File: config.mk
export PLATFORM = asap7
export DESIGN_NAME = svm_result_gen
export DESIGN_NICKNAME = d
export VERILOG_FILES = /design/src/rtl/svm_result_gen.sv
export SDC_FILE = /design/constraint.sdc
export NUM_CORES = 1
export LEC_CHECK = 0
export ABC_CLOCK_PERIOD_IN_PS = 480
export BUFFER_PORTS_ARGS = -buffer_cell BUFx2_ASAP7_75t_R
export CELL_PAD_IN_SITES_DETAIL_PLACEMENT = 1
export CELL_PAD_IN_SITES_GLOBAL_PLACEMENT = 1
export CORE_MARGIN = 1
export CORE_UTILIZATION = 49
export CORNER = BC
export CTS_BUF_LIST = BUFx8_ASAP7_75t_R
export DETAILED_ROUTE_END_ITERATION = 8
export PLACE_DENSITY_LB_ADDON = 0.1
export SYNTH_ARGS = -nofsm -noshare
export SYNTH_HDL_FRONTEND = slang
export SYNTH_SLANG_ARGS = --single-unit
File: constraint.sdc
# times in ps, capacitances in fF
create_clock -name clk -period 480 [get_ports clk]
set_clock_uncertainty 5 [all_clocks]
set_input_delay 0 -clock clk [delete_from_list [all_inputs] [get_ports clk]]
set_output_delay 0 -clock clk [all_outputs]
set_load 1 [all_outputs]
File: src/rtl/svm_result_gen.sv
// SVM result generator: accumulates per-block partial dot products into a window score,
// adds the bias with saturation, and emits one classification strobe per slide window.
module svm_result_gen #(
    parameter int SW_W       = 11,
    parameter int NUM_SW     = 1200,
    parameter int BLK_PER_SW = 105,
    parameter int PS_W       = 24,
    parameter int ACC_W      = 32,
    parameter logic signed [ACC_W-1:0] BIAS = {ACC_W{1'b0}}
) (
    input  logic              clk,
    input  logic              rst,
    input  logic              frame_start,
    input  logic              i_valid,
    output logic              i_ready,
    input  logic [PS_W-1:0]   i_psum,
    output logic              o_valid,
    output logic              is_person,
    output logic [SW_W-1:0]   sw_id,
    output logic [ACC_W-1:0]  score
);

    localparam int BLK_CW = (BLK_PER_SW > 1) ? $clog2(BLK_PER_SW) : 1;
    localparam logic [BLK_CW-1:0] BLK_LAST = BLK_CW'(BLK_PER_SW - 1);
    localparam logic [SW_W-1:0]   SW_LAST  = SW_W'(NUM_SW - 1);
    localparam logic [ACC_W-1:0]  ACC_MAX  = {1'b0, {(ACC_W-1){1'b1}}};
    localparam logic [ACC_W-1:0]  ACC_MIN  = {1'b1, {(ACC_W-1){1'b0}}};

    typedef enum logic [0:0] {
        ST_ACC = 1'b0,
        ST_OUT = 1'b1
    } state_t;

    // Two's-complement add clamped to the accumulator range instead of wrapping.
    function automatic logic [ACC_W-1:0] sat_add(input logic [ACC_W-1:0] a,
                                                  input logic [ACC_W-1:0] b);
        logic [ACC_W:0] s;
        s = {a[ACC_W-1], a} + {b[ACC_W-1], b};
        if (s[ACC_W] != s[ACC_W-1]) begin
            sat_add = s[ACC_W] ? ACC_MIN : ACC_MAX;
        end else begin
            sat_add = s[ACC_W-1:0];
        end
    endfunction

    state_t            r_state;
    state_t            w_state_nxt;
    logic [ACC_W-1:0]  r_acc;
    logic [BLK_CW-1:0] r_blk_cnt;
    logic [ACC_W-1:0]  r_score_pend;
    logic [SW_W-1:0]   r_next_id;
    logic [ACC_W-1:0]  w_psum_ext;
    logic [ACC_W-1:0]  w_acc_sum;
    logic [ACC_W-1:0]  w_final;
    logic              w_accept;
    logic              w_last;

    assign i_ready    = (r_state == ST_ACC);
    assign w_accept   = i_valid && i_ready && !frame_start;
    assign w_last     = w_accept && (r_blk_cnt == BLK_LAST);
    assign w_psum_ext = {{(ACC_W-PS_W){i_psum[PS_W-1]}}, i_psum};
    assign w_acc_sum  = sat_add(r_acc, w_psum_ext);
    assign w_final    = sat_add(w_acc_sum, BIAS);

    // State register.
    always_ff @(posedge clk) begin
        if (!rst) begin
            r_state <= ST_ACC;
        end else begin
            r_state <= w_state_nxt;
        end
    end

    // Next-state decode; frame_start always forces accumulation mode.
    always_comb begin
        w_state_nxt = r_state;
        if (frame_start) begin
            w_state_nxt = ST_ACC;
        end else begin
            case (r_state)
                ST_ACC:  w_state_nxt = w_last ? ST_OUT : ST_ACC;
                ST_OUT:  w_state_nxt = ST_ACC;
                default: w_state_nxt = ST_ACC;
            endcase
        end
    end

    // Accumulation datapath and registered result outputs.
    always_ff @(posedge clk) begin
        if (!rst) begin
            r_acc        <= {ACC_W{1'b0}};
            r_blk_cnt    <= {BLK_CW{1'b0}};
            r_score_pend <= {ACC_W{1'b0}};
            r_next_id    <= {SW_W{1'b0}};
            o_valid      <= 1'b0;
            is_person    <= 1'b0;
            sw_id        <= {SW_W{1'b0}};
            score        <= {ACC_W{1'b0}};
        end else if (frame_start) begin
            r_acc     <= {ACC_W{1'b0}};
            r_blk_cnt <= {BLK_CW{1'b0}};
            r_next_id <= {SW_W{1'b0}};
            o_valid   <= 1'b0;
        end else begin
            o_valid <= 1'b0;
            if (w_accept) begin
                r_acc <= w_acc_sum;
                if (w_last) begin
                    r_blk_cnt    <= {BLK_CW{1'b0}};
                    r_score_pend <= w_final;
                end else begin
                    r_blk_cnt <= r_blk_cnt + BLK_CW'(1'b1);
                end
            end else begin
                r_acc <= r_acc;
            end
            // The pending score becomes visible together with its strobe and window id.
            if (r_state == ST_OUT) begin
                o_valid   <= 1'b1;
                score     <= r_score_pend;
                is_person <= !r_score_pend[ACC_W-1] && (r_score_pend != {ACC_W{1'b0}});
                sw_id     <= r_next_id;
                r_next_id <= (r_next_id == SW_LAST) ? {SW_W{1'b0}} : r_next_id + SW_W'(1'b1);
                r_acc     <= {ACC_W{1'b0}};
            end else begin
                r_next_id <= r_next_id;
            end
        end
    end

endmodule

==> reports/summary.txt, run 1 <==
Status -> completed
Vias -> 8,648
M4 wire len -> 167 µm
Peak supply drop -> 3.13 mV
WL M2 -> 1040 µm
PortBufs -> 73
CP max stage delay -> 49 ps
Psw -> 0.317 mW
Number of synthesized register bits -> 128
Synth warn -> 1
Commonest register cell after synthesis -> DFFHQNx1
Clock sink total -> 128
Chip height -> 17.4 µm
Die Span X -> 17.4 µm
Tot GR Track Use -> 10.6%
Final Hold Vio Count -> 0
Required @ worst endpoint -> 509 ps
Crit path buf inv count -> 3
Post-detail-place hpwl -> 1950 µm
Leakage -> 88.5 nW
ANT cells -> 0
Crit-path cells -> XNOR2x1, AND2x2, AND3x1, OA21x2, AOI221x1, AO21x2, AO21x1, OA21x2, AO21x1, FAx1, BUFx3, BUFx6f, XNOR2x2, BUFx3, OR2x2, AOI211x1, AOI21x1, AOI221x1
CP max FO -> 8
Delay-heaviest family, CP -> compound AO/OA/AOI/OAI gates
Drt total wl -> 2650 µm
Global-route wire length before repair -> 4180 µm
Crit path time final -> 467 ps
Internal power of the cells -> 0.692 mW
DR WL/cell -> 2.42 µm
Actual slew at the worst max-slew pin -> 165 ps
CTS Buffer Depth -> 2
Max cap viols -> 0
RR Endpoint -> r_acc[29]$_SDFFE_PP0P_
Avg Inst Size Synth -> 0.128 µm²
DIE AREA -> 304 µm²
Arrival @ worst endpoint -> 496 ps
Core area -> 233 µm²
CTS tree -> done
Hold crit path type -> in -> reg
M3 wire length -> 1360 µm
I/O pin cnt -> 74
Number of routed nets with antenna violations -> 0
Cell Rows -> 56
Max Slew Vio Count -> 0
Synth cell types -> 49
Power Density -> 7850 nW/µm²
DRC -> 0
Reg power frac -> 41.1%
Skew-Pair Late Insertion Delay -> 49 ps
Area after DPL -> 123 µm²
CTS buffer count -> 17
Combinational share of power -> 20.0%
Number of global-route vias before repair -> 8,350
Via density -> 7.91
Element type at the critical path end -> flip-flop
Tcrit/Tclk final -> 97.3%
Hold EP -> r_acc[18]$_SDFFE_PP0P_
Clock network power share -> 38.9%
Post-route cell area -> 129 µm²
Overflow after GRT -> 0
Async S/R FF share, synth -> 0%
Min-delay src -> i_psum[18]
Startpoint Class -> flip-flop
Sw Share -> 31.4%
Flop2flop setup slack -> 13 ps
CTS Root Cell -> BUFx8
Mapped Area -> 117 µm²
Area grow syn2layout -> 10.3%
Nets -> 998
GPL Wtd Cong -> 0.570
Hold-critical path depth -> 5
# setup viols final -> 0
Largest net degree at the start of global routing -> 70
RSZ-0062 raised after global routing -> false
CTS H-Tree Depth -> 4
Crit-path slowest cell -> DFFHQNx1
Share of cells above drive strength 1 -> 40.9%
Sequential area share after synthesis -> 32.0%
Drt pass-1 iters -> 4
Reg2Reg Depth -> 18
Initial core utilization -> 50.1%
Crit path kind -> reg -> reg
Post-route setup TNS -> 0 ps
Initial DRC count -> 182
Synth Net Count -> 940
Synthesized netlist cell count -> 910
Slew Limit Headroom -> 48.5%
Clock transition at path regs -> 14 ps
Max Freq -> 2140 MHz
FF-to-FF Start -> r_acc[13]$_SDFFE_PP0P_
-- cells in the final DEF, fill, tap and decap left out, types with 4 or more instances in the layout --
cell type and instances:
DFFHQNx1 128, NAND2x1 101, OA211x2 100, INVx1 96, BUFx2 78, AND2x2 46, AO21x1 45, AND3x1 36
XNOR2x2 32, OR2x2 25, OR3x1 23, AND4x1 22, OA21x2 18, XOR2x2 18, BUFx8 18, NOR2x1 16
AOI21x1 16, OR4x1 16, AOI221x1 15, OAI21x1 12, AO22x1 11, AOI211x1 10, BUFx3 10, AO32x1 9
OA31x2 8, INVx2 7, XNOR2x1 6, AND5x1 5, MAJx2 4, INVx6 4
-- routing by layer --
layer	vias up	share of wire (%)	global-route usage [%]
M1	3320	-	-
M7	-	0	0
M4	75	6.3	2.31
M6	0	0	0
M2	4860	39	23.8
M3	393	51	22.4
M5	0	2.8	2.58
-- layout make-up --
class | instances | area [µm²]
fillers | 1643 | 104
repair buffers | 91 | 7.00
multi-input cells | 628 | 70.9
clock inverters | 14 | 2.35
well taps | 112 | 3.27
clock buffers | 18 | 3.15
inverters | 102 | 4.55
flip-flops and latches | 128 | 37.3
-- cells by family (layout without fill, tap and decap cells) --
logic type	count (synthesis)	in the layout	share of synthesized area, %
AND/OR/NAND/NOR	303	303	23.9
XOR/XNOR	57	57	7.93
adder cells (fa/ha/maj)	6	6	0.801
buffers and inverters	154	225	7.22
flip-flops	128	128	32.0
AO/OA/AOI/OAI	262	262	28.1
-- Yosys cell counts (4+ instances only) --
cell / number / area (µm²)
OAI21x1: 12 / 1.40
AND5x1: 5 / 0.583
AND2x2: 46 / 4.02
OA211x2: 100 / 11.7
AOI21x1: 16 / 1.87
INVx2: 6 / 0.350
AOI221x1: 15 / 3.06
AOI211x1: 10 / 1.75
OA31x2: 8 / 1.75
XNOR2x2: 32 / 5.13
NAND2x1: 101 / 8.84
OR2x2: 25 / 2.19
XNOR2x1: 6 / 1.05
NOR2x1: 17 / 1.49
OR3x1: 23 / 2.01
INVx1: 96 / 4.20
AO21x1: 45 / 3.94
AND4x1: 22 / 2.25
DFFHQNx1: 128 / 37.3
BUFx2: 49 / 3.57
AO22x1: 11 / 1.44
OR4x1: 16 / 1.63
XOR2x2: 18 / 2.89
AO32x1: 9 / 1.05
MAJx2: 4 / 0.525
OA21x2: 18 / 1.84
AND3x1: 36 / 3.15
-- metrics by stage --
| step | util [%] | hold WS (ps) | cells | setup slack [ps] | power (mW) |
|---|---|---|---|---|---|
| finish | 55.2 | 3.11 | 1093 | 13.1 | 1.01 |
| global route | 55.2 | 3.22 | 1093 | 1.57 | 1.03 |
| CTS | 55.2 | 0.968 | 1092 | 12.0 | 1.01 |
| detailed placement | 52.7 | 22.8 | 1055 | 13.4 | 0.625 |
| global placement | 52.7 | 23.3 | 1055 | 24.1 | 0.623 |
| floorplan | - | 3.01 | 910 | 53.7 | 0.593 |
-- state kept, by name, summed over array words and instances (netlist names) --
register / flops
r_blk_cnt: 7
r_state: 1
o_valid: 1
score: 32
is_person: 1
r_acc: 32
r_next_id: 11
r_score_pend: 32
sw_id: 11
-- power groups by stage --
| stage | registers (mW) | logic (mW) | clock network, mW |
|---|---|---|---|
| 2_1_floorplan | 0.425 | 0.168 | 0 |
| 3_3_place_gp | 0.427 | 0.196 | 0 |
| 3_5_place_dp | 0.428 | 0.198 | 0 |
| 4_1_cts | 0.414 | 0.200 | 0.396 |
| 5_1_grt | 0.414 | 0.209 | 0.409 |
| 6_report | 0.414 | 0.202 | 0.393 |
-- worst register-to-register path, delay by kind of cell, from the launching register on --
family | cells | stage delay [ps]
compound gates | 9 | 168
simple gates | 3 | 73
buf+inv | 3 | 60
xor+xnor | 2 | 58
flops | 1 | 49
fa+ha+maj | 1 | 39
-- worst max-delay path by stage --
stage                            from                            end  slack [ps]  depth (start not counted)
2_1_floorplan  r_acc[13]$_SDFFE_PP0P_  r_score_pend[16]$_SDFFE_PN0P_          54                         16
3_3_place_gp   r_acc[13]$_SDFFE_PP0P_         r_acc[26]$_SDFFE_PP0P_          24                         17
3_5_place_dp   r_acc[13]$_SDFFE_PP0P_         r_acc[26]$_SDFFE_PP0P_          13                         17
4_1_cts        r_acc[13]$_SDFFE_PP0P_         r_acc[29]$_SDFFE_PP0P_          12                         17
5_1_grt        r_acc[13]$_SDFFE_PP0P_         r_acc[29]$_SDFFE_PP0P_           2                         18
6_report       r_acc[13]$_SDFFE_PP0P_         r_acc[29]$_SDFFE_PP0P_          13                         18
-- timing repair --
action,in CTS,in global routing
resized for setup,0,0
hold buffers,5,0
endpoints found under the setup margin,0,2
setup buffers,0,1
hold endpoints to repair,6,0
Note: power is estimated with default switching activity, not from simulation.
==> inputs of run 2 (changes only) <==
--- a/config.mk
+++ b/config.mk
@@ -5,14 +5,14 @@
 export SDC_FILE = /design/constraint.sdc
 export NUM_CORES = 1
 export LEC_CHECK = 0
-export ABC_CLOCK_PERIOD_IN_PS = 480
+export ABC_CLOCK_PERIOD_IN_PS = 400
 export BUFFER_PORTS_ARGS = -buffer_cell BUFx2_ASAP7_75t_R
 export CELL_PAD_IN_SITES_DETAIL_PLACEMENT = 1
 export CELL_PAD_IN_SITES_GLOBAL_PLACEMENT = 1
 export CORE_MARGIN = 1
-export CORE_UTILIZATION = 49
+export CORE_UTILIZATION = 45
 export CORNER = BC
-export CTS_BUF_LIST = BUFx8_ASAP7_75t_R
+export CTS_BUF_LIST = BUFx4_ASAP7_75t_R
 export DETAILED_ROUTE_END_ITERATION = 8
 export PLACE_DENSITY_LB_ADDON = 0.1
 export SYNTH_ARGS = -nofsm -noshare
==> constraint.sdc (replaced) <==
# times in ps, capacitances in fF
create_clock -name clk -period 400 [get_ports clk]
set_clock_uncertainty 5 [all_clocks]
set_input_delay 0 -clock clk [delete_from_list [all_inputs] [get_ports clk]]
set_output_delay 0 -clock clk [all_outputs]
set_load 1 [all_outputs]
==> run 2 against run 1 <==
The flow now finishes with violations (negative setup slack). Sequential power increased by 19%. Register-to-register slack got worse by 34 ps. Hold slack improved by 1.2 ps. Maximum frequency increased by 11%. Critical path depth decreased by 1. Core utilization decreased by 0.73 points. Non-clock buffer count increased by 119. Combinational power increased by 66%. Clock power decreased by 7.4%. Setup slack got worse by 34 ps. First-iteration DRC count increased by 8.2%. Die area increased by 7.9%. Critical endpoint is now r_acc[17]$_SDFFE_PP0P_. Largest power group unchanged.
==> reports/summary.txt, run 2 (synthesis results as in run 1) <==
Number of global-route vias before repair -> 8,716 (+4.4%)
Required @ worst endpoint -> 438 ps (-71 ps)
Number of routed nets with antenna violations -> 0 (unchanged)
Delay-heaviest family, CP -> compound AO/OA/AOI/OAI gates
Largest net degree at the start of global routing -> 70 (unchanged)
CTS buffer count -> 17 (unchanged)
CTS Buffer Depth -> 2 (unchanged)
Startpoint Class -> flip-flop
Via density -> 7.42 (-6.3%)
Area grow syn2layout -> 19.5%
Placed insts -> 1,152 (+9.2%)
ANT cells -> 0 (unchanged)
Die Span X -> 18.1 µm (+3.9%)
Drt total wl -> 2840 µm (+7.1%)
Max cap viols -> 0 (unchanged)
Flop2flop setup slack -> -21 ps (-34 ps)
DIE AREA -> 327 µm² (+7.9%)
Core area -> 255 µm² (+9.8%)
Worst setup margin -> -20.6 ps (-33.7 ps)
Fin cells -> 1,219 (+12%)
Hold_ws -> 4.29 ps (+1.17 ps)
Skew-Pair Late Insertion Delay -> 59 ps (+10 ps)
Pre-CTS WS -> -21.8 ps (-35.2 ps)
I/O pin cnt -> 74 (unchanged)
Failing checks -> negative setup slack
Layout fillers -> 1,796 (+9.3%)
Slew Limit Headroom -> 41.3% (-7.1 points)
CP max FO -> 6 (-2)
CTS H-Tree Depth -> 4 (unchanged)
Initial core utilization -> 45.6% (-4.5 points)
Leakage -> 99.8 nW (+13%)
Max Slew Vio Count -> 0 (unchanged)
Most common library cell in the layout ignoring fill and taps -> DFFHQNx1
# setup viols final -> 51 (+51)
CTS Root Cell -> BUFx4
Crit-path cells -> XNOR2x2, AND2x4, AND2x4, AND4x1, AOI221x1, AO21x2, AO21x1, OA21x2, AO21x1, FAx1, BUFx3, XOR2x2, BUFx6f, AO32x1, INVx1, OA211x2, AOI21x1
CP max stage delay -> 47 ps (-2 ps)
DRC -> 0 (unchanged)
RSZ-0062 raised after global routing -> true
Vias -> 9,039 (+4.5%)
FF-to-FF Start -> r_acc[8]$_SDFFE_PP0P_
Min-delay src -> i_psum[23]
Crit-path slowest cell -> DFFHQNx1
Total power -> 1.19 mW (+18%)
Power Density -> 8550 nW/µm² (+9.0%)
CTS tree -> done
Hold crit path type -> in -> reg
Largest registers -> r_acc: 32 flops, r_score_pend: 32 flops, score: 32 flops
Tcrit/Tclk final -> 105% (+7.9 points)
Overflow after GRT -> 0 (unchanged)
Share of cells above drive strength 1 -> 48.0% (+7.1 points)
PortBufs -> 73 (unchanged)
Chip height -> 18.1 µm (+3.9%)
Peak supply drop -> 3.86 mV (+23%)
Clock transition at path regs -> 21 ps (+7 ps)
Initial DRC count -> 197 (+8.2%)
Element type at the critical path end -> flip-flop
Tot GR Track Use -> 10.4% (-0.13 points)
Register area -> 37.3 µm² (unchanged)
Global-route wire length before repair -> 4410 µm (+5.6%)
Crit path kind -> reg -> reg
Critical Path Start -> r_acc[8]$_SDFFE_PP0P_
Max Freq -> 2380 MHz (+11%)
Final Hold Vio Count -> 0 (unchanged)
Crit path time final -> 421 ps (-46.3 ps)
Most frequent cells in the layout -> DFFHQNx1 (128), BUFx3 (112), OA211x2 (100), NAND2x1 (96), INVx1 (94)
GPL Wtd Cong -> 0.583 (+2.4%)
Arrival @ worst endpoint -> 459 ps (-37 ps)
Crit path buf inv count -> 3 (unchanged)
Post-detail-place hpwl -> 2150 µm (+10%)
Nets -> 1,118 (+12%)
Actual slew at the worst max-slew pin -> 188 ps (+22.8 ps)
DR WL/cell -> 2.33 µm (-4.0%)
Multi-input logic area -> 71.6 µm² (+0.95%)
Status -> complete, but fails checks
Drt pass-1 iters -> 4 (unchanged)
Clock sink total -> 128 (unchanged)
Cell Rows -> 59 (+5.4%)
[run 2: path summary, 6_finish.rpt]
kind | to | cells after the start
max reg2reg | r_acc[17]$_SDFFE_PP0P_ | 17
min | r_acc[27]$_SDFFE_PP0P_ | 7
min reg2reg | r_acc[19]$_SDFFE_PP0P_ | 1
max | r_acc[17]$_SDFFE_PP0P_ | 17
[run 2: area by class of cell]
cell class	count	area share, %
Tap cell	118	2.47
Clock inverter	15	1.72
Multi-Input combinational cell	629	51.4
Clock buffer	17	1.25
Sequential cell	128	26.8
Timing Repair Buffer	210	13.1
Inverter	102	3.29
[run 2: metrics by stage]
step	setup TNS (ps)	utilization, %	area, µm²
3_5_place_dp	-591	51.2	131
3_3_place_gp	-413	51.2	131
5_1_grt	-1176	54.5	139
2_1_floorplan	-106	-	117
4_1_cts	-480	53.7	137
6_report	-581	54.5	139
[run 2: tightest hold or removal path, delay by kind of cell]
kind                   cells  cell delay, ps
AOI/OAI and AO/OA          1               8
buffers and inverters      3              34
and+or+nand+nor            3              38
[run 2: routing by layer]
layer  GRT usage, %  wire length (µm)  up-vias  share of wire [%]
M7                0                 0        -                  0
M6                0                 0        0                  0
M5             2.23                64        2                2.3
M4             2.20               180       67                6.3
M3             22.0              1440      363                 51
M2             24.2              1150     5049                 41
M1                -                 -     3558                  -
[run 2: power breakdown]
part           switching [mW]  total [mW]  internal, mW  leakage [nW]
logic                   0.156       0.336         0.179          76.1
registers             0.00590       0.492         0.486          21.1
clock network           0.232       0.364         0.132          2.54
total                   0.394        1.19         0.797          99.8
[run 2: what timing repair did]
| action | CTS | global route |
|---|---|---|
| gates resized for setup | 11 | 17 |
| endpoints found under the hold margin | 36 | 0 |
| hold buffers | 9 | 0 |
| setup buffers | 10 | 15 |
| setup endpoints to repair | 49 | 60 |
| pin swaps | 18 | 22 |
| cloned | 1 | 0 |
==> inputs of run 3 (changes only) <==
--- a/config.mk
+++ b/config.mk
@@ -14,7 +14,7 @@
 export CORNER = BC
 export CTS_BUF_LIST = BUFx4_ASAP7_75t_R
 export DETAILED_ROUTE_END_ITERATION = 8
-export PLACE_DENSITY_LB_ADDON = 0.1
+export PLACE_DENSITY = 0.92
 export SYNTH_ARGS = -nofsm -noshare
 export SYNTH_HDL_FRONTEND = slang
 export SYNTH_SLANG_ARGS = --single-unit
==> run 3 against run 2 <==
The flow still finishes with violations (negative setup slack). Maximum frequency shrank 0.94%. Routed wire length grew 9.4%. Sequential cell count is the same. Global-route usage grew 0.79 points. Total power shrank 1.7%. Sequential share of layout area grew 0.55 points. Cell area shrank 2.0%. Register-to-register slack lost 4 ps. Clock-buffer cell count is the same. Die area is the same. Critical path type unchanged. Largest power group unchanged.
==> reports/summary.txt, run 3 (synthesis results as in run 1) <==
Status -> complete, but fails checks
Failing checks -> negative setup slack
CTS buffer count -> 17 (unchanged)
Share of cells above drive strength 1 -> 46.9% (-1.1 points)
Via density -> 7.91 (+6.7%)
Pre-CTS WS -> -27.5 ps (-5.70 ps)
CP endpoint -> r_score_pend[30]$_SDFFE_PN0P_
Fin cells -> 1,198 (-1.7%)
Element type at the critical path end -> flip-flop
Placed insts -> 1,136 (-1.4%)
Number of routed nets with antenna violations -> 0 (unchanged)
Core area -> 255 µm² (unchanged)
Clock transition at path regs -> 21 ps (about the same)
Initial core utilization -> 45.6% (unchanged)
Overflow after GRT -> 0 (unchanged)
Die Span X -> 18.1 µm (unchanged)
DR WL/cell -> 2.59 µm (+11%)
Number of global-route vias before repair -> 8,895 (+2.1%)
Initial DRC count -> 263 (+34%)
ANT cells -> 0 (unchanged)
Global-route wire length before repair -> 4680 µm (+6.1%)
Largest registers -> r_acc: 32 flops, r_score_pend: 32 flops, score: 32 flops
Drt pass-1 iters -> 5 (+1)
Slew Limit Headroom -> 56.0% (+15 points)
RR Endpoint -> r_score_pend[30]$_SDFFE_PN0P_
Required @ worst endpoint -> 442 ps (+4 ps)
I/O pin cnt -> 74 (unchanged)
Chip height -> 18.1 µm (unchanged)
Peak supply drop -> 4.10 mV (+6.3%)
GPL Wtd Cong -> 0.591 (+1.4%)
Leakage -> 97.4 nW (-2.4%)
Tcrit/Tclk final -> 106% (+1.0 points)
Critical Path Start -> r_acc[17]$_SDFFE_PP0P_
DIE AREA -> 327 µm² (unchanged)
Crit path kind -> reg -> reg
Post-route cell area -> 136 µm² (-2.0%)
Actual slew at the worst max-slew pin -> 141 ps (-47.0 ps)
Post-route setup TNS -> -695 ps (-114 ps)
Drt total wl -> 3100 µm (+9.4%)
Post-detail-place hpwl -> 2040 µm (-5.3%)
CTS H-Tree Depth -> 4 (unchanged)
Max cap viols -> 0 (unchanged)
PortBufs -> 73 (unchanged)
Clock sink total -> 128 (unchanged)
Max Freq -> 2360 MHz (-0.94%)
Total power -> 1.17 mW (-1.7%)
Final Hold Vio Count -> 0 (unchanged)
DRC -> 0 (unchanged)
CTS Buffer Depth -> 2 (unchanged)
Max Slew Vio Count -> 0 (unchanged)
# setup viols final -> 46 (-9.8%)
Crit path time final -> 425 ps (+4.00 ps)
Tot GR Track Use -> 11.2% (+0.79 points)
Most common library cell in the layout ignoring fill and taps -> DFFHQNx1
Power Density -> 8580 nW/µm² (+0.34%)
CTS Root Cell -> BUFx4
Most frequent cells in the layout -> DFFHQNx1 (128), OA211x2 (100), NAND2x1 (98), INVx1 (96), BUFx3 (90)
Skew-Pair Late Insertion Delay -> 57 ps (about the same)
FF-to-FF Start -> r_acc[17]$_SDFFE_PP0P_
Hold_ws -> 1.83 ps (-2.46 ps)
CP max FO -> 6 (unchanged)
Area after DPL -> 130 µm² (-0.89%)
Largest net degree at the start of global routing -> 71 (+1.4%)
Startpoint Class -> flip-flop
Worst setup margin -> -24.6 ps (-4.00 ps)
Flop2flop setup slack -> -25 ps (-4 ps)
Vias -> 9,478 (+4.9%)
Utilization after layout -> 53.4% (-1.1 points)
RSZ-0062 raised after global routing -> true
Nets -> 1,097 (-1.9%)
Reg2Reg Depth -> 17 (unchanged)
Area grow syn2layout -> 17.1%
CTS tree -> done
Cell Rows -> 59 (unchanged)
Hold crit path type -> in -> reg
Arrival @ worst endpoint -> 467 ps (+8 ps)
==> run 3: cell types whose count changed in the layout (fill, tap and decap cells not counted) <==
cell | before | now
BUFx2 | 82 | 84
INVx8 | 1 | 0
CKINVDCx5p33 | 3 | 2
NAND2x2 | 5 | 3
AND2x4 | 7 | 6
BUFx12f | 1 | 0
INVx4 | 4 | 5
NAND2x1 | 96 | 98
CKINVDCx6p67 | 1 | 0
BUFx4f | 0 | 1
AO21x2 | 3 | 6
AO21x1 | 45 | 42
INVx1 | 94 | 96
BUFx3 | 112 | 90
==> run 3: final cells by class <==
cell class	count	area (µm²)
Fill cell	1732	119
Multi-Input combinational cell	628	71.3
Sequential cell	128	37.3
Timing Repair Buffer	190	16.3
Inverter	102	4.55
Tap cell	118	3.44
Clock inverter	15	1.78
Clock buffer	17	1.74
==> run 3: timing repair <==
action,in CTS,in global routing
pin swaps,14,17
hold buffers,10,1
endpoints found under the setup margin,52,59
hold endpoints to repair,40,1
gates resized for setup,2,16
setup buffers,11,9
==> run 3: where the power goes <==
group	switching (mW)	total (mW)	internal (mW)
sequential	0.00668	0.493	0.486
clock	0.224	0.350	0.126
combinational	0.160	0.329	0.169
==> run 3: routing by layer <==
layer	routed length, µm	share of wire (%)	GRT usage [%]	vias up
M6	0	0	0	0
M3	1650	53	24.8	618
M7	0	0	0	-
M4	277	8.9	2.51	115
M2	1070	34	23.5	5229
M5	112	3.6	3.42	0
M1	-	-	-	3516
==> run 3: how the worst min path moves through the flow <==
stage,start,end,slack (ps),depth (start not counted)
2_1_floorplan,frame_start,r_next_id[0]$_SDFFE_PP0P_,3,2
3_3_place_gp,frame_start,r_next_id[0]$_SDFFE_PP0P_,23,3
3_5_place_dp,frame_start,r_next_id[0]$_SDFFE_PP0P_,24,3
4_1_cts,i_psum[13],r_acc[13]$_SDFFE_PP0P_,0.3,6
5_1_grt,i_psum[13],r_acc[13]$_SDFFE_PP0P_,2,6
6_report,i_psum[13],r_acc[13]$_SDFFE_PP0P_,2,6
==> run 3: worst max-delay path, cell delays in order (launching register included) <==
cell      delay [ps]
DFFHQNx1          45
XNOR2x2           26
AND2x4            15
AND3x4            20
AND4x1            24
AOI221x1          20
AO21x1            25
AO21x1            19
OA21x2            17
AO21x1            20
FAx1              38
BUFx3             21
XOR2x2            33
BUFx3             17
AND4x1            22
AO21x1            14
OR4x1             13
OA211x2           19
